## config.mk

```make
export PLATFORM = ihp-sg13g2
export DESIGN_NAME = fetch_unit
export DESIGN_NICKNAME = d
export VERILOG_FILES = /design/src/rtl/mips_pkg.sv /design/src/rtl/fetch_buffer.sv /design/src/rtl/fetch_unit.sv
export SDC_FILE = /design/constraint.sdc
export NUM_CORES = 1
export LEC_CHECK = 0
export BUFFER_PORTS_ARGS = -buffer_cell sg13g2_buf_1
export CORE_ASPECT_RATIO = 0.75
export CORE_UTILIZATION = 47
export CTS_CLUSTER_DIAMETER = 150
export CTS_CLUSTER_SIZE = 7
export DETAILED_ROUTE_END_ITERATION = 8
export PLACE_DENSITY = 0.78
export SETUP_SLACK_MARGIN = 0.4
export SYNTH_ARGS = -nofsm -noshare
export SYNTH_HDL_FRONTEND = slang
export SYNTH_SLANG_ARGS = --single-unit
```

## constraint.sdc

```tcl
create_clock -name clk -period 1.6 [get_ports clk]
set_clock_uncertainty 0.2 [all_clocks]
set_input_delay 0 -clock clk [delete_from_list [all_inputs] [get_ports clk]]
set_output_delay 0 -clock clk [all_outputs]
set_load 0.01 [all_outputs]
```

## src/rtl/mips_pkg.sv

```systemverilog
// Shared definitions for the 5-instruction MIPS core: opcodes, fetch FSM states and the fetch payload.
package mips_pkg;

  localparam int unsigned XLEN   = 32;
  localparam int unsigned OP_W   = 6;
  localparam int unsigned FUNC_W = 6;

  localparam logic [OP_W-1:0] OP_RTYPE = 6'h00;
  localparam logic [OP_W-1:0] OP_ADDIU = 6'h09;
  localparam logic [OP_W-1:0] OP_LW    = 6'h23;
  localparam logic [OP_W-1:0] OP_SW    = 6'h2B;
  localparam logic [OP_W-1:0] OP_HALT  = 6'h3F;

  localparam logic [FUNC_W-1:0] FN_JR   = 6'h08;
  localparam logic [FUNC_W-1:0] FN_ADDU = 6'h21;

  localparam logic [XLEN-1:0] RESET_VECTOR_DEFAULT = 32'hBFC0_0000;

  typedef enum logic [1:0] {
    IDLE,
    REQ,
    HOLD,
    HALTED
  } fetch_state_t;

  // One fetched instruction together with the address it came from.
  typedef struct packed {
    logic [XLEN-1:0] pc;
    logic [XLEN-1:0] word;
  } fetch_entry_t;

  function automatic logic [XLEN-1:0] word_align(input logic [XLEN-1:0] addr);
    return addr & ~32'h3;
  endfunction

  // Sequential successor; wraps modulo 2^32.
  function automatic logic [XLEN-1:0] pc_incr(input logic [XLEN-1:0] addr);
    return addr + 32'd4;
  endfunction

endpackage

```

## src/rtl/fetch_buffer.sv

```systemverilog
// Single-entry holding register presenting one fetched instruction to decode over valid/ready.
module fetch_buffer
  import mips_pkg::*;
(
  input  logic         clk,
  input  logic         reset,
  input  logic         load,
  input  fetch_entry_t load_entry,
  output fetch_entry_t entry,
  output logic         valid,
  input  logic         ready,
  output logic         accept_c
);

  assign accept_c = valid && ready;

  // Load and accept never coincide: loads happen only while the buffer is empty.
  always_ff @(posedge clk) begin
    if (reset) begin
      valid <= 1'b0;
      entry <= '0;
    end else if (load) begin
      valid <= 1'b1;
      entry <= load_entry;
    end else if (accept_c) begin
      valid <= 1'b0;
    end
  end

endmodule

```

## src/rtl/fetch_unit.sv

```systemverilog
// Instruction fetch stage: PC, imem req/ack, decode valid/ready, JR redirect and halt.
// Define FETCH_DELAY_SLOT_EN to fetch the branch delay slot before a JR takes effect.
module fetch_unit
  import mips_pkg::*;
#(
  parameter logic [31:0] RESET_VECTOR = RESET_VECTOR_DEFAULT
) (
  input  logic        clk,
  input  logic        reset,
  output logic [31:0] imem_addr,
  output logic        imem_req,
  input  logic        imem_ack,
  input  logic [31:0] imem_rdata,
  output logic [31:0] instr,
  output logic [5:0]  opcode,
  output logic [5:0]  func_code,
  output logic [31:0] instr_pc,
  output logic        instr_valid,
  input  logic        instr_ready,
  input  logic        redirect,
  input  logic [31:0] redirect_target,
  input  logic        halt,
  output logic        active
);

  fetch_state_t state;
  logic [31:0]  pc;
  logic         load;
  logic         accept;
  fetch_entry_t load_entry;
  fetch_entry_t entry;

`ifdef FETCH_DELAY_SLOT_EN
  logic [31:0] pending_target;
  logic        pending_valid;
`endif

  // pc only changes on accept, so the address is stable for the whole request.
  assign imem_addr  = pc;
  assign load       = imem_req && imem_ack;
  assign load_entry = '{pc: pc, word: imem_rdata};

  assign instr     = entry.word;
  assign instr_pc  = entry.pc;
  assign opcode    = entry.word[31:26];
  assign func_code = entry.word[5:0];

  fetch_buffer u_buffer (
    .clk        (clk),
    .reset      (reset),
    .load       (load),
    .load_entry (load_entry),
    .entry      (entry),
    .valid      (instr_valid),
    .ready      (instr_ready),
    .accept_c   (accept)
  );

  always_ff @(posedge clk) begin
    if (reset) begin
      state    <= IDLE;
      pc       <= RESET_VECTOR;
      imem_req <= 1'b0;
      active   <= 1'b0;
`ifdef FETCH_DELAY_SLOT_EN
      pending_target <= '0;
      pending_valid  <= 1'b0;
`endif
    end else begin
      case (state)
        IDLE: begin
          state    <= REQ;
          imem_req <= 1'b1;
          active   <= 1'b1;
        end
        REQ: begin
          if (imem_ack) begin
            state    <= HOLD;
            imem_req <= 1'b0;
          end
        end
        HOLD: begin
          if (accept) begin
            if (halt) begin
              state  <= HALTED;
              active <= 1'b0;
            end else begin
              state    <= REQ;
              imem_req <= 1'b1;
`ifdef FETCH_DELAY_SLOT_EN
              // A JR seen in the delay slot is dropped; the first target wins.
              if (pending_valid) begin
                pc            <= pending_target;
                pending_valid <= 1'b0;
              end else if (redirect) begin
                pending_target <= word_align(redirect_target);
                pending_valid  <= 1'b1;
                pc             <= pc_incr(pc);
              end else begin
                pc <= pc_incr(pc);
              end
`else
              if (redirect) begin
                pc <= word_align(redirect_target);
              end else begin
                pc <= pc_incr(pc);
              end
`endif
            end
          end
        end
        HALTED: state <= HALTED;
        default: state <= IDLE;
      endcase
    end
  end

endmodule

```

Yosys cells after proc, flatten, opt, wreduce, memory -nomap -nowiden --
Index checks and enable logic that the tools add are counted.
Storage, ports and cells: bits in registers 101, input port bits 70, output and inout bits 111, word-level logic and storage cells 40
Cells by class: add/sub/neg operators 1, equality and inequality tests 7, multiplexer cells 14, bitwise logic cells 1, reduce and logical (&&, ||, !) cells 10
Operators by type and width (number):
- $add 32x3->32 const B | 1
- $mux 32 | 1
- $ne 2x2->1 const B | 4
- $pmux 2 s4 | 1
- $mux 1 | 7
- $mux 2 | 3
- $reduce_and 3->1 | 2
- $eq 2x2->1 const B | 2
- $reduce_and 4->1 | 1
- $reduce_bool 2->1 | 2
- $pmux 1 s3 | 1
- $reduce_bool 3->1 | 1
- $eq 2x1->1 const B | 1
- $logic_and 1x1->1 | 2
- $logic_not 2->1 | 1
- $pmux 1 s2 | 1
- $reduce_and 2->1 | 1
- $not 1->1 | 1

Logic depth before layout (Yosys ltp) --
Gate-level depths: netlist of the first run.
depth in word-level cells 3, gate-level depth with buffers 8, mapped depth without buffers 5

Hierarchy --
From an unflattened synthesis of the first run, not the netlist that was laid out.
Unflattened totals: cells, all modules 594, area total of the unflattened synthesis 9899.0 um2
By module, submodules not included:
- fetch_buffer | times used 1, cells each 283, area an instance 5608.3 um2, sequential area each 3184.3 um2
- fetch_unit | times used 1, cells each 311, area an instance 4290.7 um2, sequential area each 1665.6 um2

Worst setup path after synthesis of the first run --
No wires, ideal clock.
kind register to register, start point reg pc[3] (netlist: imem_addr[3]), end point reg pc[22] (netlist: imem_addr[22]), library setup time 128 ps, arrival time 1239 ps, data required time 1272 ps, slack 33 ps, stages on the path, launching flop included 9, buffers on the path 3, clock period less this slack 1567 ps, cell sequence dfrbpq_1 -> buf_8 -> nand4_1 -> buf_4 -> nor4_2 -> buf_8 -> and2_2 -> nand4_1 -> a22oi_1
Between the ends: word-level cells in the longest chain between the ends 2
Ends and longest elaborated chain:
- start, declared | RTL line fetch_unit.sv:27 | logic [31:0] pc;
- start signal, assigned | RTL line fetch_unit.sv:104 | pc <= word_align(redirect_target);
- start signal, assigned | RTL line fetch_unit.sv:106 | pc <= pc_incr(pc);
- $add 32x3->32 | RTL line mips_pkg.sv:38 | return addr + 32'd4;
- $mux 32 | RTL line fetch_unit.sv:103 | if (redirect) begin
Every way passes these cells. A chain may end at the register's enable or synchronous reset.

Worst setup path after layout of the first run --
start point reg pc[8] (netlist: imem_addr[8]), end point reg pc[23] (netlist: imem_addr[23])
Same word-level chain as after synthesis.

==> results.yml, run 1 <==
drt:
  via_count: 5747
  via_per_inst: 5.57
  drt_wl_total_mm: 25.8
  avgRoutedWirePerCell_um: 25.0
  drtIter0Drc: 438
  drc: 0
  ant_nets: 0
  dr.pass1.iters: 4
critical_path:
  path_class: "register to register"
  crit_arrival_ps: 1440
  cp_max_fo: 5
  critPathCaptureType: "register"
  required_ps: 1570
  r2r_cells: 8
  cp-start-kind: "register"
final_layout:
  area_growth_pct: 51.0
  nNetsFinal: 1089
  n_antenna_cell: 0
  drive_gt1_frac: 0.0921
  final_area_um2: 14000
grt:
  grt_pass1_wl_mm: 38.6
  grt_pass1_vias: 5560
  grt_usage: 0.108
  grt_max_degree: 17
  grt-ovfl-total: 0
  antenna_found_initial: 0
cts:
  path_clk_slew_ps: 30
  cts_tree: "done"
  clk-insertion-delay-late_ps: 300
  cts_buffers: 17
  clock_path_buffers: 2
  clkSinkCount: 97
  cts_max_level: 4
  root_buffer: "buf_8"
floorplanning:
  n_tap_cell: 0
  start_util: 0.491
  ioPinCount: 181
  rows: 31
  die_area_um2: 31000
  core_um2: 19000
  die_y_um: 157
  die_x_um: 197
outcome:
  status: "finished with violations"
  violations: "max-fanout violations"
yosys:
  synth-compound-area-share: 0.153
  synth_most_common_cell: "nand2_1"
  ys_ff_latch: 97
  synth_top_area_frac: 0.511
  synthMuxAreaShare: 0.00780
  synth_common_cells: "137 x nand2_1, 97 x dfrbpq_1, 93 x a21oi_1, 56 x buf_1, 31 x o21ai_1"
  synth_comb_area_leader: "simple AND/OR/NAND/NOR gates"
  netlist_area_um2: 9300
  synth-seq-area-share: 0.511
  synth_area_leaders: "dfrbpq_1 51%, nand2_1 11%, a21oi_1 9.1%"
  synth-xor-area-share: 0
  synth-simple-area-share: 0.242
  yosys_warnings: 1
  synth_top_area_cell: "dfrbpq_1"
  ys.flop_type: "dfrbpq_1"
  netlist_instances: 598
  yosysUniqueCellTypes: 32
  synth_area_per_cell_um2: 15.6
timing:
  fmax_ghz: 0.680
  setup_viol: 0
  fin_crit_sh: 0.920
  timing.final.ws_setup_ps: 129
  maxSlewViolCount: 0
  slew_headroom: 0.913
  rsz0062_at_grt: "yes"
  finalHoldViolCount: 0
  fin_setup_tns_ps: 0
  timing.hold.ws_ps: 45.0
  tightest_slew_ps: 218
  drv_fanout: 1
  period_needed_ps: 1470
place:
  place_ws_ps: 52.1
  dpl.hpwl_mm: 17.9
  place_congestion: 0.540
  io_buffers: 174
  place_area_um2: 11300
power_and_ir_drop:
  finalPower_mw: 6.16
  p_leak_nw: 419
  ir_drop_mv: 18.9
  p_per_area_nw_per_um2: 438
hold_path:
  hp-class: "primary input to register"
  min_path_cells: 6
run:
  cap_viol_max_count: 0
-- worst max-delay path, stage by stage (launching register included) --
cell	delay [ps]
dfrbpq_2	190
nand4_1	150
buf_1	110
nor4_2	150
buf_8	140
buf_8	70
nand3_1	110
mux2_1	150
o21ai_1	70
-- power by group --
part,internal (mW),total (mW),switching (mW)
logic,0.225,0.480,0.255
registers,3.35,3.38,0.0326
clock network,1.52,2.30,0.772
-- metal layers --
layer | vias to the layer above | part of all wire | wire length [µm] | track usage
Metal1 | 2867 | - | - | -
Metal2 | 2618 | 0.54 | 13900 | 0.292
Metal3 | 262 | 0.40 | 10300 | 0.154
Metal4 | 0 | 0.061 | 1570 | 0.00544
Metal5 | - | 0 | 0 | 0
-- cell type report --
type                    count  area (µm²)
fillers                   812        4910
flip-flops and latches     97        4770
multi-input cells         413        3850
repair buffers            373        3770
clock buffers              17         749
tie cells                 101         733
inverters                  16        87.1
clock inverters            15        81.6
-- worst paths after layout --
kind	to	from	slack, ps
max	imem_addr[23]$_SDFFE_PP1P_	imem_addr[8]$_SDFFE_PP0P_	130
min	imem_addr[5]$_SDFFE_PP0P_	redirect	50
max reg2reg	imem_addr[23]$_SDFFE_PP1P_	imem_addr[8]$_SDFFE_PP0P_	130
min reg2reg	u_buffer.entry[44]$_SDFFE_PP0P_	u_buffer.entry[44]$_SDFFE_PP0P_	90
-- registers in the layout, summed over array words and instances, names as in the netlist --
name and flops:
state 2, u_buffer.entry 62, active 1, imem_req 1, u_buffer.valid 1, imem_addr 30
-- cell families (layout without fill, tap and decap cells) --
logic type,Yosys count,in the layout
simple gates,260,260
mux,4,4
buf+inv,86,421
other cells,2,101
flops,97,97
compound gates,149,149
-- through the flow --
stage	util	instances
2_1_floorplan	-	697
3_3_place_gp	0.596	887
3_5_place_dp	0.596	887
4_1_cts	0.729	1019
5_1_grt	0.741	1032
6_report	0.741	1032
-- cells in the final DEF (no fill, tap or decap), types with 6 or more instances in the layout --
master / synthesis / routed
and2_1: 11 / 10
a21oi_1: 93 / 86
buf_16: 1 / 22
a22oi_1: 13 / 13
buf_2: 2 / 26
buf_8: 8 / 9
nand2_1: 137 / 135
nand3b_1: 6 / 6
nor3_1: 12 / 10
o21ai_1: 31 / 31
tiehi: 1 / 97
nand4_1: 13 / 13
dfrbpq_1: 97 / 86
inv_1: 16 / 31
and4_1: 9 / 6
nand2b_1: 10 / 10
buf_1: 56 / 260
a21o_1: 8 / 8
a21oi_2: 0 / 7
and3_1: 9 / 9
dfrbpq_2: 0 / 11
nand3_1: 19 / 19
nor2_1: 21 / 19
dlygate4sd3_1: 0 / 70
-- repair_timing --
action                     in CTS  in global routing
hold endpoints to repair       78                  0
hold buffers                   70                  0
resized for setup              48                 22
setup endpoints to repair      59                 76
pin swaps                      31                 19
cloned                          0                  0
setup buffers                  30                 13
Note: power is estimated with default switching activity, not from simulation.
==> inputs of run 2 (changes only) <==
--- a/config.mk
+++ b/config.mk
@@ -7,7 +7,7 @@
 export LEC_CHECK = 0
 export BUFFER_PORTS_ARGS = -buffer_cell sg13g2_buf_1
 export CORE_ASPECT_RATIO = 0.75
-export CORE_UTILIZATION = 47
+export CORE_UTILIZATION = 48
 export CTS_CLUSTER_DIAMETER = 150
 export CTS_CLUSTER_SIZE = 7
 export DETAILED_ROUTE_END_ITERATION = 8
@@ -15,4 +15,5 @@
 export SETUP_SLACK_MARGIN = 0.4
 export SYNTH_ARGS = -nofsm -noshare
 export SYNTH_HDL_FRONTEND = slang
+export SYNTH_HIERARCHICAL = 1
 export SYNTH_SLANG_ARGS = --single-unit
==> run 2 against run 1 <==
Compared with the run above: largest cell class unchanged; register-to-register slack improved by 20 ps; cell area increased by 2.2%; hold slack got worse by 36 ps; combinational power increased by 4.4%; via count decreased by 3.8%; highest routed layer is now Metal5; count of clock-buffer cells in the layout unchanged; the run still ends with max-fanout violations unresolved; clock power about the same.
==> results.yml, run 2 <==
power_and_ir_drop:
  switching_share: 0.166
  p_leak_nw: 455
  p_comb_frac: 0.081
  intPower_mw: 5.18
  p_per_area_nw_per_um2: 433
  p_clk_frac: 0.367
  ir_drop_mv: 9.62
  p_sw_mw: 1.03
  seqPwrFrac: 0.553
place:
  place_congestion: 0.549
  dpl.hpwl_mm: 17.8
  place_area_um2: 11800
  io_buffers: 176
  place_ws_ps: 69.0
drt:
  metal2_length_mm: 12.9
  dr.pass1.iters: 5
  via_per_inst: 5.35
  avgRoutedWirePerCell_um: 23.9
  dr_wl_metal4_mm: 1.20
  drt_wl_total_mm: 24.7
  drc: 0
  drtIter0Drc: 393
  via_count: 5526
  ant_nets: 0
  wl_metal3_mm: 10.5
yosys:
  synth-seq-area-share: 0.490
  synth_area_per_cell_um2: 16.7
  synth_top_area_frac: 0.490
  synth_common_cells: "99 x dfrbpq_1, 79 x nand2_1, 76 x nand2b_1, 51 x a21oi_1, 45 x a21oi_2"
  ys_ff_latch: 99
  netlist_instances: 594
  synth_area_leaders: "dfrbpq_1 49%, nand2b_1 7.0%, a21oi_2 6.6%"
  yosysUniqueCellTypes: 33
  yosys_warnings: 4
  netlist_area_um2: 9900
  synth_top_area_cell: "dfrbpq_1"
  synth_most_common_cell: "dfrbpq_1"
  ys.flop_type: "dfrbpq_1"
grt:
  grt-ovfl-total: 0
  grt_pass1_wl_mm: 38.0
  antenna_found_initial: 0
  grt_max_degree: 17
  grt_pass1_vias: 5601
  grt_usage: 0.103
run:
  cap_viol_max_count: 0
critical_path:
  cp_max_fo: 7
  critPathCaptureType: "register"
  path_class: "register to register"
  cp-start-kind: "register"
  crit_arrival_ps: 1420
  required_ps: 1560
timing:
  tightest_slew_ps: 248
  rsz0062_at_grt: "yes"
  fin_setup_tns_ps: 0
  fin_crit_sh: 0.907
  slew_headroom: 0.901
  finalHoldViolCount: 0
  period_needed_ps: 1450
  maxSlewViolCount: 0
  drv_fanout: 1
  fmax_ghz: 0.689
  timing.final.ws_setup_ps: 149
  setup_viol: 0
  timing.hold.ws_ps: 9.42
floorplanning:
  die_x_um: 201
  core_um2: 20000
  ioPinCount: 181
  n_tap_cell: 0
  start_util: 0.496
  die_area_um2: 32000
  die_y_um: 159
  rows: 32
final_layout:
  drive_gt1_frac: 0.138
  n_antenna_cell: 0
  final_cell_mix: "253 x buf_1, 99 x tiehi, 86 x dfrbpq_1"
  regMostFlops: "u_buffer/entry"
  largest_register_ffs: 64
  final_area_um2: 14400
  area_growth_pct: 45.0
  multi_input_area_um2: 4330
  layout_commonest_cell: "buf_1"
  fin_util: 0.719
  nNetsFinal: 1091
  register_area_um2: 4870
  nFillCells: 927
cts:
  path_clk_slew_ps: 30
  root_buffer: "buf_8"
  clk-insertion-delay-late_ps: 290
  cts_tree: "done"
  cts_max_level: 4
  cts_buffers: 17
  clkSinkCount: 99
  clock_path_buffers: 2
outcome:
  violations: "max-fanout violations"
  status: "finished with violations"
hold_path:
  hp-class: "primary input to register"
run 2: cell count changes after synthesis, sizes merged, moves of 4 or more:
cell	delta
and3	-5
and4	-4
buf	-17
a22oi	-4
nand2b	+66
nand2	-57
nor2	+8
o21ai	-5
a221oi	+4
inv	-5
run 2: power by group through the flow:
stage                     Sequential, mW  Clock [mW]  Combinational (mW)
final                               3.43        2.28               0.501
after global routing                3.44        2.41               0.550
after floorplan                     3.47           0               0.280
after global placement              3.46           0               0.365
after CTS                           3.43        2.32               0.480
after detailed placement            3.46           0               0.369
run 2: stage by stage:
step           total power [mW]  cells
2_1_floorplan              3.75    694
3_3_place_gp               3.82    897
4_1_cts                    6.23   1021
5_1_grt                    6.40   1032
3_5_place_dp               3.83    897
6_report                   6.21   1032
run 2: worst max-delay path, stage by stage, from the launching register on:
cell and delay (ps):
dfrbpq_2 180, nand4_1 110, buf_2 120, nor4_2 170
buf_8 130, buf_1 80, nand2_2 80, a221oi_1 150
a21oi_1 90
run 2: routing by layer:
| layer | part of all wire | global-route usage |
|---|---|---|
| Metal4 | 0.049 | 0.00258 |
| Metal2 | 0.52 | 0.257 |
| Metal5 | 0.0020 | 0 |
| Metal3 | 0.43 | 0.160 |
run 2: worst paths after layout:
check / end / depth (start not counted) / slack, ps / from
max: imem_addr[30]$_SDFFE_PP0P_ / 8 / 150 / imem_addr[4]$_SDFFE_PP0P_
min: imem_addr[26]$_SDFFE_PP1P_ / 6 / 9 / halt
max reg2reg: imem_addr[30]$_SDFFE_PP0P_ / 8 / 150 / imem_addr[4]$_SDFFE_PP0P_
min reg2reg: u_buffer/entry[10]$_SDFFE_PP0P_ / 2 / 110 / u_buffer/entry[10]$_SDFFE_PP0P_
run 2: cell families (layout without fill, tap and decap cells):
group / Yosys count / count (layout) / share of synthesized area
AO/OA/AOI/OAI: 148 / 148 / 0.170
other: 3 / 103 / 0.00220
AND/OR/NAND/NOR: 274 / 274 / 0.244
XOR/XNOR: 1 / 1 / 0.00147
buffers and inverters: 64 / 402 / 0.0832
flip-flops: 99 / 99 / 0.490
multiplexers: 5 / 5 / 0.00916
run 2: cell type report:
class	instances	share of cell area
multi-input combinational	428	0.301
sequential	99	0.339
clock buffer	17	0.0522
inverter	11	0.00417
timing repair buffer	361	0.246
clock inverter	13	0.00493
tie	103	0.0521
run 2: repair_timing:
| action | CTS | global route |
|---|---|---|
| endpoints found under the setup margin | 34 | 65 |
| pin swaps | 14 | 7 |
| setup buffers | 26 | 11 |
| resized for setup | 36 | 28 |
| hold endpoints to repair | 73 | 0 |
| hold buffers | 68 | 0 |
==> inputs of run 3 (changes only) <==
--- a/config.mk
+++ b/config.mk
@@ -11,6 +11,7 @@
 export CTS_CLUSTER_DIAMETER = 150
 export CTS_CLUSTER_SIZE = 7
 export DETAILED_ROUTE_END_ITERATION = 8
+export MAX_ROUTING_LAYER = Metal4
 export PLACE_DENSITY = 0.78
 export SETUP_SLACK_MARGIN = 0.4
 export SYNTH_ARGS = -nofsm -noshare
==> run 3 against run 2 <==
Compared with the run above: the run still ends with max-fanout violations unresolved; fmax down 0.78%; die area unchanged; register-to-register slack about the same; worst setup slack worse by 11 ps; clock power about the same; critical endpoint is now imem_addr[31]$_SDFFE_PP1P_.
==> results.yml, run 3 (same netlist as run 2, synthesis figures left out) <==
outcome:
  status: "finished with violations"
  violations: "max-fanout violations"
timing:
  finalHoldViolCount: 0
  setup_viol: 0
  drv_fanout: 1
  timing.hold.ws_ps: 9.09
  tightest_slew_ps: 249
  fin_setup_tns_ps: 0
  fmax_ghz: 0.684
  rsz0062_at_grt: "yes"
  period_needed_ps: 1460
  slew_headroom: 0.901
  fin_crit_sh: 0.914
  timing.final.ws_setup_ps: 138
  maxSlewViolCount: 0
cts:
  path_clk_slew_ps: 30
  clock_path_buffers: 2
  clkSinkCount: 99
  root_buffer: "buf_8"
  cts_tree: "done"
  cts_buffers: 17
  clk-insertion-delay-late_ps: 300
  cts_max_level: 4
final_layout:
  nFillCells: 927
  final_cell_count_no_fill: 1032
  largest_register_ffs: 64
  layout_commonest_cell: "buf_1"
  final_cell_mix: "253 x buf_1, 99 x tiehi, 86 x dfrbpq_1"
  nNetsFinal: 1091
  regMostFlops: "u_buffer/entry"
  area_growth_pct: 45.0
  drive_gt1_frac: 0.138
  n_antenna_cell: 0
grt:
  antenna_found_initial: 0
  grt_pass1_vias: 5640
  grt_usage: 0.142
  grt_pass1_wl_mm: 38.1
  grt_max_degree: 17
  grt-ovfl-total: 0
drt:
  via_per_inst: 5.36
  avgRoutedWirePerCell_um: 23.9
  drt_wl_total_mm: 24.7
  wl_metal3_mm: 10.6
  dr_wl_metal4_um: 941
  drtIter0Drc: 397
  drc: 0
  dr.pass1.iters: 5
  ant_nets: 0
  via_count: 5532
  metal2_length_mm: 13.1
run:
  cap_viol_max_count: 0
critical_path:
  cp_max_fo: 8
  required_ps: 1560
  crit_arrival_ps: 1420
  cp-start-kind: "register"
  path_class: "register to register"
  critPathCaptureType: "register"
floorplanning:
  ioPinCount: 181
  rows: 32
  n_tap_cell: 0
  die_area_um2: 32000
  die_x_um: 201
  start_util: 0.496
  die_y_um: 159
  core_um2: 20000
place:
  place_inst: 897
  place_ws_ps: 69.0
  io_buffers: 176
  dpl.hpwl_mm: 17.8
  place_congestion: 0.687
power_and_ir_drop:
  p_per_area_nw_per_um2: 433
  finalPower_mw: 6.22
  ir_drop_mv: 9.64
  p_leak_nw: 455
hold_path:
  hp-class: "primary input to register"
## run 3: worst paths after layout
path / from / end / slack (ps) / cells after the start
setup / recovery: imem_addr[22]$_SDFFE_PP1P_ / imem_addr[31]$_SDFFE_PP1P_ / 140 / 5
hold / removal: halt / imem_addr[26]$_SDFFE_PP1P_ / 9 / 6
setup reg to reg: imem_addr[22]$_SDFFE_PP1P_ / imem_addr[31]$_SDFFE_PP1P_ / 140 / 5
hold reg to reg: u_buffer/entry[7]$_SDFFE_PP0P_ / u_buffer/entry[7]$_SDFFE_PP0P_ / 100 / 2
## run 3: layout make-up
| class | instances | area (µm²) | area share |
|---|---|---|---|
| flip-flops and latches | 99 | 4870 | 0.339 |
| repair buffers | 361 | 3530 | 0.246 |
| multi-input cells | 428 | 4330 | 0.301 |
| tie cells | 103 | 748 | 0.0521 |
| clock inverters | 13 | 70.8 | 0.00493 |
| clock buffers | 17 | 749 | 0.0522 |
| inverters | 11 | 59.9 | 0.00417 |
## run 3: worst max-delay path, stage by stage (launching register included)
cell and delay, ps:
dfrbpq_1 280, nand4_1 240, nor4_2 230, nand2_2 130, mux2_1 150, o21ai_1 90
## run 3: what timing repair did
action,4_1_cts,5_1_grt
hold endpoints to repair,73,0
hold buffers,68,0
endpoints found under the setup margin,34,65
setup buffers,26,11
resized for setup,36,28
pin swaps,14,7
## run 3: layer usage
| metal | track usage | part of all wire | vias to the layer above |
|---|---|---|---|
| Metal5 | - | 0 | - |
| Metal4 | 0.00258 | 0.038 | 0 |
| Metal3 | 0.160 | 0.43 | 190 |
| Metal1 | - | - | 2880 |
| Metal2 | 0.258 | 0.53 | 2462 |
## run 3: per-stage QoR
| step | instance area, µm² | util |
|---|---|---|
| global placement | 11800 | 0.591 |
| finish | 14400 | 0.719 |
| global route | 14400 | 0.719 |
| detailed placement | 11800 | 0.591 |
| CTS | 14200 | 0.710 |
| floorplan | 10800 | - |
## run 3: power breakdown
part           total, mW  switching (mW)  internal [mW]
Combinational      0.502           0.243          0.259
Clock               2.28           0.763           1.52
Sequential          3.43          0.0287           3.41
